$ cat src/rtl/fp_pkg.sv
// fp_pkg: shared types, default sizes and sizing checks for the forward-propagation engine.
//   fp_state_t : controller states IDLE, MAC, DRAIN, WRITE, DONE
//   *_DEF      : default layer geometry and datapath widths
//   PIX_AW, W_AW, CLS_W : address/index widths for the default geometry
//   acc_w_ok() : true when an accumulator width cannot overflow over a full dot product
package fp_pkg;
    typedef enum logic [2:0] {IDLE, MAC, DRAIN, WRITE, DONE} fp_state_t;
    localparam int IMG_SIZE_DEF = 256;
    localparam int CLASSES_DEF  = 10;
    localparam int PIX_W_DEF    = 8;
    localparam int WGT_W_DEF    = 8;
    localparam int ACC_W_DEF    = 24;
    localparam int PIX_AW = $clog2(IMG_SIZE_DEF);
    localparam int W_AW   = $clog2(IMG_SIZE_DEF * CLASSES_DEF);
    localparam int CLS_W  = $clog2(CLASSES_DEF);
    function automatic bit acc_w_ok(int acc_w, int pix_w, int wgt_w, int img);
        return acc_w >= pix_w + wgt_w + $clog2(img);
    endfunction
endpackage

$ cat src/rtl/forprop_engine_mac_unit.sv
// mac_unit: registered signed multiply-accumulate of an unsigned pixel and a signed weight.
//   clk, reset : clock, synchronous active-high reset
//   clear_i    : zero the accumulator (wins over en_i)
//   en_i       : add pixel_i * weight_i to the accumulator
//   pixel_i    : unsigned pixel, zero-extended before the multiply
//   weight_i   : two's-complement weight
//   acc_o      : signed running sum
module mac_unit #(
    parameter int PIX_W = 8,
    parameter int WGT_W = 8,
    parameter int ACC_W = 24
) (
    input  logic                    clk,
    input  logic                    reset,
    input  logic                    clear_i,
    input  logic                    en_i,
    input  logic [PIX_W-1:0]        pixel_i,
    input  logic [WGT_W-1:0]        weight_i,
    output logic signed [ACC_W-1:0] acc_o
);
    logic signed [PIX_W+WGT_W:0] prod;
    logic signed [ACC_W-1:0]     acc_q;
    assign prod  = $signed({1'b0, pixel_i}) * $signed(weight_i);
    assign acc_o = acc_q;
    always_ff @(posedge clk) begin
        if (reset || clear_i) acc_q <= '0;
        else if (en_i)        acc_q <= acc_q + ACC_W'(prod);
    end
endmodule

$ cat src/rtl/forprop_engine.sv
// forprop_engine: dense-layer forward pass streaming pixel/weight RAMs through one MAC, with argmax.
//   clk, reset     : clock, synchronous active-high reset
//   start_forprop  : level run request; forprop_done held until it drops
//   pix_re/addr    : pixel RAM read port, pix_data valid one cycle later
//   w_re/addr      : weight RAM read port (n*IMG_SIZE+i), w_data valid one cycle later
//   score_we/addr/data : one signed score per neuron
//   pred_class     : argmax of the last completed run (ties keep the lower index)
module forprop_engine
    import fp_pkg::*;
#(
    parameter int IMG_SIZE = IMG_SIZE_DEF,
    parameter int CLASSES  = CLASSES_DEF,
    parameter int PIX_W    = PIX_W_DEF,
    parameter int WGT_W    = WGT_W_DEF,
    parameter int ACC_W    = ACC_W_DEF
) (
    input  logic                            clk,
    input  logic                            reset,
    input  logic                            start_forprop,
    output logic                            forprop_done,
    output logic                            pix_re,
    output logic [$clog2(IMG_SIZE)-1:0]     pix_addr,
    input  logic [PIX_W-1:0]                pix_data,
    output logic                            w_re,
    output logic [$clog2(IMG_SIZE*CLASSES)-1:0] w_addr,
    input  logic [WGT_W-1:0]                w_data,
    output logic                            score_we,
    output logic [$clog2(CLASSES)-1:0]      score_addr,
    output logic [ACC_W-1:0]                score_data,
    output logic [$clog2(CLASSES)-1:0]      pred_class
);
    localparam int PAW = $clog2(IMG_SIZE);
    localparam int WAW = $clog2(IMG_SIZE * CLASSES);
    localparam int CW  = $clog2(CLASSES);

    if (!acc_w_ok(ACC_W, PIX_W, WGT_W, IMG_SIZE)) begin : g_acc_w_check
        $error("forprop_engine: ACC_W too narrow for IMG_SIZE/PIX_W/WGT_W");
    end

    fp_state_t               state_q, state_d;
    logic [CW-1:0]           n_q, n_d, max_idx_q, max_idx_d, pred_q, pred_d;
    logic [PAW-1:0]          i_q, i_d;
    logic                    v_q, v_d, done_q, clear;
    logic signed [ACC_W-1:0] acc, max_score_q, max_score_d;
    logic                    better;

    mac_unit #(.PIX_W(PIX_W), .WGT_W(WGT_W), .ACC_W(ACC_W)) u_mac (
        .clk(clk), .reset(reset), .clear_i(clear), .en_i(v_q),
        .pixel_i(pix_data), .weight_i(w_data), .acc_o(acc)
    );

    // Addresses come straight from (n,i), which stay frozen outside MAC, so they hold.
    assign pix_addr     = i_q;
    assign w_addr       = WAW'(n_q) * WAW'(IMG_SIZE) + WAW'(i_q);
    assign score_addr   = n_q;
    assign score_data   = acc;
    assign pred_class   = pred_q;
    assign forprop_done = done_q;
    assign better       = (n_q == '0) || (acc > max_score_q);

    always_comb begin
        state_d     = state_q;
        n_d         = n_q;
        i_d         = i_q;
        v_d         = v_q;
        max_score_d = max_score_q;
        max_idx_d   = max_idx_q;
        pred_d      = pred_q;
        clear       = 1'b0;
        pix_re      = 1'b0;
        w_re        = 1'b0;
        score_we    = 1'b0;
        case (state_q)
            IDLE: if (start_forprop) begin
                state_d = MAC;
                n_d     = '0;
                i_d     = '0;
                v_d     = 1'b0;
                clear   = 1'b1;
            end
            MAC: begin
                pix_re = 1'b1;
                w_re   = 1'b1;
                v_d    = 1'b1;
                if (i_q == PAW'(IMG_SIZE - 1)) state_d = DRAIN;
                else                           i_d = i_q + 1'b1;
            end
            DRAIN: begin
                v_d     = 1'b0;
                state_d = WRITE;
            end
            WRITE: begin
                score_we = 1'b1;
                if (better) begin
                    max_score_d = acc;
                    max_idx_d   = n_q;
                end
                if (n_q == CW'(CLASSES - 1)) begin
                    state_d = DONE;
                    // Fold in this neuron's comparison, since max_idx_q updates on the same edge.
                    pred_d  = better ? n_q : max_idx_q;
                end else begin
                    state_d = MAC;
                    n_d     = n_q + 1'b1;
                    i_d     = '0;
                    clear   = 1'b1;
                end
            end
            DONE: if (!start_forprop) state_d = IDLE;
            default: state_d = IDLE;
        endcase
    end

    always_ff @(posedge clk) begin
        if (reset) begin
            state_q     <= IDLE;
            n_q         <= '0;
            i_q         <= '0;
            v_q         <= 1'b0;
            max_score_q <= '0;
            max_idx_q   <= '0;
            pred_q      <= '0;
            done_q      <= 1'b0;
        end else begin
            state_q     <= state_d;
            n_q         <= n_d;
            i_q         <= i_d;
            v_q         <= v_d;
            max_score_q <= max_score_d;
            max_idx_q   <= max_idx_d;
            pred_q      <= pred_d;
            // Registered so done rises one cycle into DONE and falls one cycle after leaving it.
            done_q      <= (state_q == DONE);
        end
    end
endmodule

$ cat config.mk
export PLATFORM = ihp-sg13g2
export DESIGN_NAME = forprop_engine
export DESIGN_NICKNAME = d
export VERILOG_FILES = /design/src/rtl/fp_pkg.sv /design/src/rtl/forprop_engine_mac_unit.sv /design/src/rtl/forprop_engine.sv
export SDC_FILE = /design/constraint.sdc
export NUM_CORES = 1
export LEC_CHECK = 0
export BUFFER_PORTS_ARGS = -buffer_cell sg13g2_buf_2
export CAP_MARGIN = 20
export CORE_UTILIZATION = 60
export CTS_BUF_LIST = sg13g2_buf_2 sg13g2_buf_4 sg13g2_buf_8
export DETAILED_ROUTE_END_ITERATION = 7
export GPL_TIMING_DRIVEN = 1
export PLACE_DENSITY_LB_ADDON = 0.05
export SLEW_MARGIN = 15
export SYNTH_ARGS = -nofsm -noshare
export SYNTH_HDL_FRONTEND = slang
export SYNTH_HIERARCHICAL = 1
export SYNTH_SLANG_ARGS = --single-unit
$ cat constraint.sdc
create_clock -name clk -period 10.8 [get_ports clk]
set_input_delay 2.16 -clock clk [delete_from_list [all_inputs] [get_ports clk]]
set_output_delay 2.16 -clock clk [all_outputs]
set_load 0.01 [all_outputs]
# --- Word level (Yosys, flattened, before mapping) ---
# Index checks and enable logic that the tools add are counted.
classes:
  addsub: 4
  n_mul: 1
  magnitude_cmp: 1
  eq_ne: 11
  muxes: 20
  reduce_logical: 13
op_table:
  columns: ["op", "n"]
  rows:
  - ["$add 24x17->24", 1]
  - ["$gt 24x24->1", 1]
  - ["$mux 8", 3]
  - ["$pmux 8 s3", 1]
  - ["$mul 9x8->17", 1]
  - ["$pmux 3 s5", 1]
  - ["$add 12x8->12", 1]
  - ["$mux 3", 4]
  - ["$mux 4", 3]
  - ["$ne 2x2->1 const B", 5]
  - ["$add 8x1->8 const B", 1]
  - ["$eq 8x8->1 const B", 1]
  - ["$pmux 4 s2", 1]
  - ["$eq 3x2->1 const B", 2]
  - ["$reduce_and 2->1", 3]
  - ["$reduce_and 3->1", 2]
  - ["$reduce_bool 3->1", 2]
  - ["$mux 1", 5]
  - ["$add 4x1->4 const B", 1]
  - ["$eq 4x4->1 const B", 1]
  - ["$logic_not 4->1", 1]
  - ["$reduce_and 4->1", 1]
  - ["$eq 3x1->1 const B", 1]
  - ["$eq 3x3->1 const B", 1]
  - ["5 further kinds", 6]
word_totals:
  regBits: 73
  in_bits: 19
  out_inout_bits: 56

# --- Longest topological paths before layout ---
# Gate-level depths: netlist (run 1).
depth:
  word_depth: 4
  ltp_mapped: 23
  ltp_nobuf: 17

# --- By module ---
# Netlist (run 1), hierarchy kept.
modules_own_cells:
  columns: ["module", "n_inst", "cells_each", "area_per_inst_um2", "seq_area_each_um2"]
  rows:
  - ["mac_unit", 1, 805, 9167.3, 1175.7]
  - ["forprop_engine", 1, 371, 5345.1, 2400.5]

# --- Worst setup path before layout (run 1) ---
# No wires, ideal clock.
synth_timing:
  path_type: "input to register"
  from: "in w_data[4]"
  to: "reg u_mac.acc_q[18] (netlist: u_mac/acc_o[18])"
  setup_ns: 0.122
  arrival_time_ns: 4.885
  t_required_ns: 10.678
  path_slack_ns: 5.794
  path_stages: 20
  path_buffers: 3
  path_cell_list: "buf_4 nand2_2 xnor2_1 xnor2_1 xnor2_1 xnor2_1 or3_2 a221oi_1 a21oi_2 or4_1 buf_4 a221oi_1 nor4_2 a221oi_1 buf_4 a21oi_2 a21oi_2 xnor2_1 and2_1 mux2_1"
synth_between:
  elab_chain_cells: 2
synth_rtl:
  columns: ["item", "line", "rtl"]
  rows:
  - ["start: declaration", "forprop_engine.sv:26", "input logic [WGT_W-1:0] w_data,"]
  - ["$mul 9x8->17", "forprop_engine_mac_unit.sv:23", "assign prod = $signed({1'b0, pixel_i}) * $signed(weight_i);"]
  - ["$add 24x17->24", "forprop_engine_mac_unit.sv:27", "else if (en_i) acc_q <= acc_q + ACC_W'(prod);"]
  - ["end signal: assignment", "forprop_engine_mac_unit.sv:27", null]
  - ["end: declaration", "forprop_engine_mac_unit.sv:22", "logic signed [ACC_W-1:0] acc_q;"]
# Every way passes these cells.
# A chain may end at the register's enable or synchronous reset.

# --- Final worst setup path (run 1) ---
layout_timing:
  from: "in pix_data[2]"
  to: "reg u_mac.acc_q[18] (netlist: u_mac/acc_o[18])"
layout_between:
  elab_chain_cells: 2
layout_rtl:
  columns: ["item", "line", "rtl"]
  rows:
  - ["start: declaration", "forprop_engine.sv:23", "input logic [PIX_W-1:0] pix_data,"]
  - ["$mul 9x8->17", "forprop_engine_mac_unit.sv:23", null]
  - ["$add 24x17->24", "forprop_engine_mac_unit.sv:27", null]
# Every way passes these cells.

==> results of run 1 <==
-- worst max-delay path, cell delays in order --
cell             delay (ps)
sg13g2_buf_2             80
sg13g2_buf_1            140
sg13g2_buf_1            200
sg13g2_a22oi_1           90
sg13g2_o21ai_1          220
sg13g2_xor2_1           170
sg13g2_xnor2_1          110
sg13g2_xnor2_1          140
sg13g2_or3_2            230
sg13g2_a221oi_1         320
sg13g2_a21oi_2          130
sg13g2_or4_1            280
sg13g2_a221oi_1         150
sg13g2_nor4_2           100
sg13g2_a221oi_1         400
sg13g2_a21oi_2          170
sg13g2_a21oi_2          120
sg13g2_xnor2_1          100
sg13g2_and2_1           110
sg13g2_mux2_1           150
-- layer usage --
metal   track usage, %  routed length [um]
Metal2            25.2               14300
Metal3            15.4               11400
Metal5               0                   0
Metal4               0                 786
-- Yosys cell counts, types with 3 or more instances --
library cell,instances
sg13g2_a221oi_1,14
sg13g2_nor2_1,82
sg13g2_and2_1,29
sg13g2_buf_8,4
sg13g2_mux2_1,11
sg13g2_xor2_1,41
sg13g2_a22oi_1,27
sg13g2_and3_1,12
sg13g2_inv_1,50
sg13g2_nand3b_1,12
sg13g2_and4_1,5
sg13g2_or3_1,7
sg13g2_or4_1,4
sg13g2_buf_1,56
sg13g2_dfrbpq_1,73
sg13g2_nor2b_1,29
sg13g2_nor4_1,11
sg13g2_nor3_1,24
sg13g2_a21oi_2,4
sg13g2_buf_2,23
sg13g2_a21o_1,25
sg13g2_or2_1,18
sg13g2_nand2_1,138
sg13g2_o21ai_1,105
sg13g2_nand4_1,29
sg13g2_nor4_2,3
sg13g2_nand3_1,32
sg13g2_buf_4,11
sg13g2_xnor2_1,110
sg13g2_a21oi_1,105
sg13g2_nand2b_1,73
-- cells by family after synthesis --
family | synth area share, %
flops | 24.6
xor+xnor | 15.1
buf+inv | 8.18
simple gates | 31.3
other cells | 0.100
compound gates | 19.1
mux | 1.51
-- power by group through the flow --
stage                     Sequential, W  Combinational (W)  Clock, W
final                          0.000381           0.000334  0.000191
after global routing           0.000382           0.000374  0.000207
after CTS                      0.000381           0.000333  0.000195
after detailed placement       0.000384           0.000331         0
after global placement         0.000384           0.000325         0
after floorplan                0.000383           0.000284         0
-- per-stage QoR --
step / cells / utilization (%) / hold WS [ps] / worst slack, ps / power [W]
floorplan: 1247 / - / 288 / 5790 / 0.000667
global placement: 1298 / 65.3 / 286 / 5240 / 0.000709
detailed placement: 1298 / 65.3 / 290 / 5070 / 0.000715
CTS: 1322 / 67.2 / 298 / 5310 / 0.000908
global route: 1322 / 67.2 / 311 / 4970 / 0.000963
finish: 1322 / 67.2 / 293 / 5320 / 0.000906
-- state kept, by name, indices dropped and copies added, names as in the netlist --
name,count
v_q,1
max_idx_q,4
score_addr,4
u_mac/acc_o,24
state_q,3
pix_addr,8
forprop_done,1
pred_class,4
max_score_q,24
-- area by class of cell --
cell class / count / area [um^2]
Clock buffer: 17 / 401
Clock inverter: 7 / 38.1
Fill cell: 1302 / 7690
Inverter: 50 / 272
Multi-Input combinational cell: 956 / 9740
Sequential cell: 73 / 3580
Tie cell: 73 / 530
Timing Repair Buffer: 146 / 1190
-- final timing paths --
check | from | end | slack, ps
setup reg to reg | u_mac/acc_o[4] | u_mac/acc_o[18] | 7460
setup / recovery | pix_data[2] | u_mac/acc_o[18] | 5320
hold reg to reg | pred_class[1] | pred_class[1] | 290
hold / removal | pred_class[1] | pred_class[1] | 290
==> results.txt, run 1 <==
----------------------------------------------------
[Critical path]
  Largest driver fanout on the critical path ... 8
  Setup Crit Path Kind ... input pin to register
  Worst Reg2Reg Path Length in Cells ... 17
  Data arrival at the endpoint of the critical path ... between 5000 and 6000 ps
  Req. time, crit path ... between 10000 and 15000 ps
  Crit. End Element ... register
  CP Launch Type ... input pin

[Clock tree]
  Clock network latency to the later pin of the worst-skew pair ... roughly 230 ps
  Maximum count of clock buffers along a single path ... 2
  Clock tree sinks ... 73
  Total number of H-tree levels ... 4
  Clock root cell ... sg13g2_buf_8
  Count of buffers added by post-CTS timing repair for setup ... 0
  Clk pin slew, worst setup/hold paths ... 30 ps
  # resized after CTS ... 0
  Number of buffers created by CTS ... 17
  Clock tree from TritonCTS ... done
  Hold buffers post-CTS ... 0

[STA]
  Number of max-fanout violations in the final report ... 1
  Fmax ... approximately 0.18 GHz
  Final number of hold-violating endpoints ... 0
  Number of pins exceeding their max-slew limit in the final report ... 0
  Final-layout setup total negative slack ... 0 ps
  Setup repair after global routing missed its margin ... false
  Post-route fraction of the period consumed by the critical path ... 50.7%
  Slew Limit Headroom ... 80.7%
  Total setup violations reported at the end of the flow ... 0
  Slew at the pin with the worst max-slew slack ... a little under 500 ps
  Worst clock skew on the final layout ... a little under 7 ps
  Minimum clock period ... 5480 ps

[Routing]
  Via Count ... 7820
  Ratio of routed vias to standard cells ... 5.92
  Post-Route WL ... 26400 um
  Per-cell routed wire length ... 20.0 um
  First-pass DRT Iterations ... 5
  First DRT Iteration DRCs ... 466
  Post-route ant nets ... 0
  Total DRC errors in the routed layout ... 0

[Layout]
  Final-stage net count ... 1336
  Layout Area Growth over Synthesis ... 8.50%
  Antenna cell count ... 0
  Most frequent standard cell in the layout excluding fill and tap cells ... sg13g2_nand2_1
  Post-route cell area ... 15700 um^2
  Fraction of layout instances using a drive strength above 1 ... between 7 and 8%
  Most frequent cells in the layout ... sg13g2_nand2_1, sg13g2_xnor2_1, sg13g2_o21ai_1, sg13g2_a21oi_1, sg13g2_nor2_1

[Floorplan]
  Starting density of the core ... 61.9%
  Number of tapcells ... 0
  Vertical die dimension ... between 150 and 200 um
  I/O pins ... between 70 and 80
  Die X-Extent ... 191 um
  Core area ... 23400 um^2
  Area enclosed by the die boundary ... 36300 um^2
  Row cnt ... 40

[Run]
  Max-Cap Viols ... 0

[Yosys]
  Top flip-flop cell by instance count after synthesis ... sg13g2_dfrbpq_1
  Yosys cell types ... 38
  Ranking of synthesized cells by area ... sg13g2_dfrbpq_1, sg13g2_xnor2_1, sg13g2_nand2_1
  Mapped cell area ... between 10000 and 15000 um^2
  Flip-flop and latch count after synthesis ... 73
  Total of warnings raised by yosys ... 4
  Largest area contributor in the synthesized netlist ... sg13g2_dfrbpq_1
  Portion of synthesized cell area occupied by the leading cell type ... 24.6%
  Sequential-to-total area share from yosys stat ... 24.6%
  Syn_area_per_cell ... 12.3 um^2
  Synthesized instance count ... 1176

[Placement]
  Post-DP Area ... 15300 um^2
  Final weighted congestion of routability-driven global placement ... between 0.5 and 0.6
  Buffers on Ports ... 74
  Dpl hpwl ... 21400 um

[Global routing]
  Total routing usage reported by global routing ... about a tenth
  Global-route wire length before repair ... between 40000 and 50000 um
  Total grt overflow ... 0
  Maximum number of pins on one net before global-route repair ... 17
  Antenna violations before repair ... 0
  Via count of the first global-routing pass ... between 7000 and 8000

[Power]
  Static leakage ... ~540 nW
  Power Internal ... 0.000631 W
  Total net switching power ... 0.000274 W
  Switching power share of the total ... 30.2%
  Power share of the sequential group ... between 40% and 50%
  Peak ir drop on the vdd network ... 1.82 mV
  Cell Pwr Density ... roughly 58 nW/um^2
  Combinational group share of total power ... 36.8%
  Clock power share ... 21.1%

[Run status]
  Violated checks ... fanout limit
  Outcome ... finished, violations left

[Hold path]
  Type of the tightest min-delay check ... register to register
  Cell count of the worst hold path ... 2

----------------------------------------------------
Power figures use the tool's default switching activity.
==> run 2, diff against run 1 <==
- ABC_AREA: default -> 1
- clock period: 10.8 -> 5.14 ns (I/O delays scaled with it)
==> run 2 against run 1 <==
The run still ends with fanout limit unresolved. Die area decreased by 3.2%. Global-route usage is 0.49 points lower. Worst setup slack worse by 4200 ps. Largest power group unchanged. Clock power rose by 110%. Largest cell class unchanged. Combinational power up 140%. Clock skew is 1.0 ps higher. Sequential cell count stayed put. Utilization fell by 0.45 points. Highest routed layer unchanged.
==> results.txt, run 2 <==
----------------------------------------------------
[Global routing]
  Metal2 global-route usage ... 22.2%
  Maximum number of pins on one net before global-route repair ... 17
  Total routing usage reported by global routing ... under 10%
  Metal4 Resource Use GR ... 0%
  Antenna violations before repair ... 0
  Grt Metal3 use ... 16.0%
  Via count of the first global-routing pass ... 7113
  Global-route wire length before repair ... 40200 um
  Total grt overflow ... 0
  Most heavily used metal layer in global routing ... Metal2

[Run status]
  Outcome ... finished, violations left
  Violated checks ... fanout limit

[Clock tree]
  Clk pin slew, worst setup/hold paths ... 30 ps
  Clock root cell ... sg13g2_buf_8
  Clock tree from TritonCTS ... done
  # resized after CTS ... 0
  Hold buffers post-CTS ... 0
  Clock tree sinks ... 73
  Count of buffers added by post-CTS timing repair for setup ... 0
  Maximum count of clock buffers along a single path ... 2
  Clock network latency to the later pin of the worst-skew pair ... ~230 ps
  Total number of H-tree levels ... 4
  Number of buffers created by CTS ... 17

[Yosys]
  Flip-flop and latch count after synthesis ... 73
  Syn_area_per_cell ... between 10 and 15 um^2
  Sequential-to-total area share from yosys stat ... 25.6%
  Fraction of synthesized cell area in xor and xnor cells ... 13.8%
  Most common cell in the netlist ... sg13g2_nand2_1
  Yosys cell types ... 35
  Top flip-flop cell by instance count after synthesis ... sg13g2_dfrbpq_1
  Mux share of post-synthesis cell area ... 0%
  Synthesized instance count ... roughly 1200
  Ranking of synthesized cells by area ... sg13g2_dfrbpq_1, sg13g2_nand2_1, sg13g2_xnor2_1
  Ranking of synthesized cells by instance count ... sg13g2_nand2_1, sg13g2_inv_1, sg13g2_nor2_1
  Simple-gate portion of the synthesized area ... 37.2%
  Total of warnings raised by yosys ... 4
  Portion of synthesized cell area occupied by the leading cell type ... 25.6%
  Post-synthesis compound-gate area fraction ... 10.9%
  Mapped cell area ... around 14000 um^2
  Largest family of logic cells by synthesized area ... simple AND/OR/NAND/NOR gates
  Largest area contributor in the synthesized netlist ... sg13g2_dfrbpq_1

[Placement]
  Dpl hpwl ... 20400 um
  Final weighted congestion of routability-driven global placement ... 0.485
  Post-DP Area ... 14500 um^2
  Buffers on Ports ... 74

[Hold path]
  Destination of the worst hold path ... max_idx_q[0]
  Cell count of the worst hold path ... 2
  Type of the tightest min-delay check ... register to register
  Min-delay src ... max_idx_q[0]

[Critical path]
  Req. time, crit path ... 5250 ps
  CP Launch Type ... input pin
  Cell family with most CP delay ... simple AND/OR/NAND/NOR gates
  Register-to-register setup slack ... between 2000 and 2500 ps
  Data arrival at the endpoint of the critical path ... 4160 ps
  CP most frequent cell ... sg13g2_nand2_2
  Crit. End Element ... register
  Setup Crit Path Kind ... input pin to register
  Reg-to-Reg End ... u_mac/acc_o[23]
  Standard cell with the maximum stage delay on the critical path ... sg13g2_xor2_1
  Delay contributed by the slowest stage of the critical path ... approximately 200 ps
  R2r startpoint ... u_mac/acc_o[5]
  Worst Reg2Reg Path Length in Cells ... 36
  Largest driver fanout on the critical path ... 5
  Bufs and invs on worst path ... 4

[Layout]
  Fraction of layout instances using a drive strength above 1 ... 18.5%
  Post-route cell area ... 15000 um^2
  Antenna cell count ... 0
  Layout Area Growth over Synthesis ... 7.28%
  Final-stage net count ... 1331
  Most frequent standard cell in the layout excluding fill and tap cells ... sg13g2_nand2_1
  Most frequent cells in the layout ... sg13g2_nand2_1, sg13g2_inv_1, sg13g2_nor2_1

[Floorplan]
  I/O pins ... between 70 and 80
  Area enclosed by the die boundary ... 35200 um^2
  Core area ... 22400 um^2
  Row cnt ... 39
  Starting density of the core ... 62.2%
  Vertical die dimension ... 187 um
  Number of tapcells ... 0
  Die X-Extent ... 187 um

[STA]
  Final-layout setup total negative slack ... 0 ps
  Setup repair after global routing missed its margin ... false
  Fmax ... 0.247 GHz
  Total setup violations reported at the end of the flow ... 0
  Final number of hold-violating endpoints ... 0
  Slew Limit Headroom ... 80.9%
  Worst clock skew on the final layout ... between 7 and 8 ps
  Minimum clock period ... 4050 ps
  Number of pins exceeding their max-slew limit in the final report ... 0
  Number of max-fanout violations in the final report ... 1
  Slew at the pin with the worst max-slew slack ... 480 ps
  Post-route fraction of the period consumed by the critical path ... 78.9%

[Routing]
  Post-Route WL ... 24500 um
  Per-cell routed wire length ... approximately 19 um
  Post-route ant nets ... 0
  Ratio of routed vias to standard cells ... 5.35
  First DRT Iteration DRCs ... 338
  Via Count ... 7049
  First-pass DRT Iterations ... 4
  Total DRC errors in the routed layout ... 0

[Power]
  Static leakage ... 521 nW
  Peak ir drop on the vdd network ... 3.48 mV
  Cell Pwr Density ... 135 nW/um^2

[Run]
  Max-Cap Viols ... 0

----------------------------------------------------
run 2: cell type report:
cell class | count | area (um^2)
repair buffers | 100 | 860
clock inverters | 7 | 38.1
clock buffers | 17 | 401
flip-flops and latches | 73 | 3580
inverters | 159 | 922
fillers | 1282 | 7460
multi-input cells | 888 | 8640
tie cells | 73 | 530
run 2: through the flow:
step / hold WS, ps / util (%) / instances / power [W] / setup slack, ps
finish: 302 / 66.7 / 1317 / 0.00203 / 1090
global route: 316 / 66.7 / 1317 / 0.00215 / 829
CTS: 304 / 66.7 / 1317 / 0.00203 / 1150
detailed placement: 297 / 64.8 / 1293 / 0.00163 / 909
global placement: 295 / 64.8 / 1293 / 0.00161 / 1060
floorplan: 279 / - / 1241 / 0.00150 / 1510
run 2: worst reg2reg max path, delay by kind of cell, from the launching register on:
family,cells,stage delay [ps]
flip-flops,1,250
AND/OR/NAND/NOR,29,2000
buffers and inverters,3,210
AO/OA/AOI/OAI,2,170
XOR/XNOR,2,360
run 2: how the worst max path moves through the flow:
| stage | depth (start not counted) | end | start |
|---|---|---|---|
| 6_report | 39 | u_mac/acc_o[23] | pix_data[4] |
| 3_5_place_dp | 35 | u_mac/acc_o[23] | pix_data[4] |
| 2_1_floorplan | 34 | u_mac/acc_o[23] | pix_data[6] |
| 4_1_cts | 35 | u_mac/acc_o[23] | pix_data[4] |
| 5_1_grt | 35 | u_mac/acc_o[23] | pix_data[4] |
| 3_3_place_gp | 35 | u_mac/acc_o[23] | pix_data[4] |
run 2: metal layers:
metal,vias up,routed length [um]
Metal3,121,11100
Metal4,0,505
Metal5,-,0
Metal2,3012,12900
Metal1,3916,-
run 2: where the power goes:
group | internal (W) | switching [W] | total [W]
Sequential | 0.000799 | 0.0000219 | 0.000821
Clock | 0.000244 | 0.000157 | 0.000401
Combinational | 0.000328 | 0.000476 | 0.000805
run 2: logic make-up (layout without fill, tap and decap cells):
group	Yosys count	after routing
other	2	73
XOR/XNOR	133	133
AND/OR/NAND/NOR	597	597
buffers and inverters	207	283
flip-flops	73	73
AO/OA/AOI/OAI	158	158
==> run 3, diff against run 2 <==
- CORE_UTILIZATION: 60 -> 57
- clock period: 5.14 -> 3.7 ns (I/O delays scaled with it)
==> run 3 against run 2 <==
The run still ends with fanout limit unresolved. Critical path depth decreased by 4. Routed wire length increased by 5.0%. Utilization decreased by 2.9 points. Via count increased by 1.7%. Clock power increased by 41%. Sequential cell count unchanged. Critical endpoint is now u_mac/acc_o[21]. Largest cell class unchanged. Largest power group is now combinational logic.
==> results.txt, run 3 (synthesis gave the netlist of run 2 again) <==
----------------------------------------------------
[STA]
  Worst path setup slack after routing ... 177 ps
  Number of pins exceeding their max-slew limit in the final report ... 0
  Post-route fraction of the period consumed by the critical path ... 95.2%
  Fmax ... 0.284 GHz
  Number of max-fanout violations in the final report ... 1
  Worst clock skew on the final layout ... approximately 11 ps
  Total setup violations reported at the end of the flow ... 0
  Setup repair after global routing missed its margin ... true
  Slew at the pin with the worst max-slew slack ... 505 ps
  Minimum clock period ... 3520 ps
  Slew Limit Headroom ... 79.9%
  Final number of hold-violating endpoints ... 0

[Routing]
  Total DRC errors in the routed layout ... 0
  Amount of wire on Metal4 after detailed routing ... 480 um
  First-pass DRT Iterations ... 5
  Post-Route WL ... 25800 um
  Per-cell routed wire length ... ~19 um
  Via Count ... 7170
  Metal3 wire length ... 12100 um
  Metal2 Routed Length ... 13200 um
  Ratio of routed vias to standard cells ... approximately 5.3
  Post-route ant nets ... 0
  First DRT Iteration DRCs ... ~430

[Critical path]
  Reg-to-Reg End ... u_mac/acc_o[21]
  CP Launch Type ... input pin
  Setup Crit Path Kind ... input pin to register
  R2r startpoint ... u_mac/acc_o[5]
  Data arrival at the endpoint of the critical path ... between 3000 and 4000 ps
  Largest driver fanout on the critical path ... 8
  Critical path endpoint ... u_mac/acc_o[21]
  Standard cell with the maximum stage delay on the critical path ... sg13g2_xnor2_1
  Total number of cells along the worst setup path ... 35
  CP most frequent cell ... sg13g2_nand2_2
  Bufs and invs on worst path ... 2
  Cell family with most CP delay ... simple AND/OR/NAND/NOR gates
  Req. time, crit path ... 3810 ps
  Register-to-register setup slack ... slightly below 700 ps
  Delay contributed by the slowest stage of the critical path ... 210 ps
  Worst Reg2Reg Path Length in Cells ... 33
  Start point of the critical path ... pix_data[4]
  Crit. End Element ... register

[Floorplan]
  Core area ... 24200 um^2
  Die X-Extent ... 191 um
  Starting density of the core ... roughly 58%
  Area enclosed by the die boundary ... ~37000 um^2
  I/O pins ... 75
  Row cnt ... 41
  Vertical die dimension ... 191 um
  Number of tapcells ... 0

[Power]
  Peak ir drop on the vdd network ... 4.69 mV
  Power share of the sequential group ... between 30% and 40%
  Combinational group share of total power ... 40.5%
  Total net switching power ... 0.000925 W
  Static leakage ... 607 nW
  Clock power share ... about a fifth
  Final total power ... 0.00287 W
  Power Internal ... 0.00195 W
  Cell Pwr Density ... about 190 nW/um^2
  Switching power share of the total ... 32.2%

[Global routing]
  Total grt overflow ... 0
  Total routing usage reported by global routing ... 9.46%
  Maximum number of pins on one net before global-route repair ... 17
  Via count of the first global-routing pass ... 7276
  Antenna violations before repair ... 0
  Global-route wire length before repair ... 41300 um

[Placement]
  Pre-CTS WS ... -27.8 ps
  Post-DP Area ... 14700 um^2
  Final weighted congestion of routability-driven global placement ... 0.492
  Buffers on Ports ... 74
  Dpl hpwl ... 20700 um

[Clock tree]
  Clock network latency to the later pin of the worst-skew pair ... 240 ps
  Clk pin slew, worst setup/hold paths ... 30 ps
  Number of buffers created by CTS ... 17
  Clock tree sinks ... 73
  Maximum count of clock buffers along a single path ... 2
  Clock tree from TritonCTS ... done
  Clock root cell ... sg13g2_buf_8
  Total number of H-tree levels ... 4

[Layout]
  Antenna cell count ... 0
  Number of fillers in the final layout ... 1405
  Fraction of layout instances using a drive strength above 1 ... between 10% and 20%
  Final-stage net count ... 1375
  Most frequent standard cell in the layout excluding fill and tap cells ... sg13g2_nand2_1
  Layout Area Growth over Synthesis ... 10.5%
  Most frequent cells in the layout ... sg13g2_nand2_1, sg13g2_inv_1, sg13g2_nor2_1
  Post-route cell area ... about 15000 um^2

[Run]
  Max-Cap Viols ... 0

[Run status]
  Violated checks ... fanout limit
  Outcome ... finished, violations left

[Hold path]
  Type of the tightest min-delay check ... register to register

----------------------------------------------------
run 3: cell type report:
class	instances	area [um^2]	area share [%]
tie cells	73	530	3.44
multi-input cells	888	8660	56.2
repair buffers	144	1280	8.31
clock inverters	7	38.1	0.247
flip-flops and latches	73	3580	23.2
inverters	159	931	6.04
clock buffers	17	401	2.60
run 3: worst min-delay path by stage:
stage	start	endpoint	cells after the start	slack, ps
after floorplan	v_q	v_q	2	280
after global placement	max_idx_q[0]	max_idx_q[0]	2	290
after detailed placement	pred_class[1]	pred_class[1]	2	300
after CTS	pred_class[1]	pred_class[1]	2	310
after global routing	max_idx_q[2]	max_idx_q[2]	2	320
final	max_idx_q[2]	pred_class[2]	2	310
run 3: timing repair:
| action | CTS | global route |
|---|---|---|
| setup endpoints to repair | 0 | 3 |
| gates resized for setup | 0 | 15 |
| setup buffers | 0 | 26 |
| hold buffers | 0 | 0 |
run 3: power by group through the flow:
stage	logic [W]	registers, W	clock network (W)
6_report	0.00116	0.00114	0.000566
4_1_cts	0.00112	0.00114	0.000580
5_1_grt	0.00130	0.00115	0.000609
3_5_place_dp	0.00111	0.00115	0
2_1_floorplan	0.000937	0.00114	0
3_3_place_gp	0.00110	0.00115	0
run 3: through the flow:
stage	hold slack, ps	util [%]	std cells	TNS (ps)
after floorplan	279	-	1241	0
after global placement	289	60.7	1311	0
after detailed placement	296	60.7	1311	-40.3
after CTS	307	62.5	1335	0
after global routing	318	63.8	1361	-265
final	306	63.8	1361	0
run 3: per-layer routing:
layer,GRT usage [%],share of wire (%),up-vias
Metal1,-,-,3993
Metal2,21.3,51,3089
Metal3,16.9,47,84
Metal4,0.0853,1.9,4
Metal5,0,0.019,-
run 3: tightest hold or removal path, delay by kind of cell (launching register included):
| kind | cells | cell delay [ps] |
|---|---|---|
| and+or+nand+nor | 1 | 40 |
| AOI/OAI and AO/OA | 1 | 50 |
| DFF | 1 | 180 |
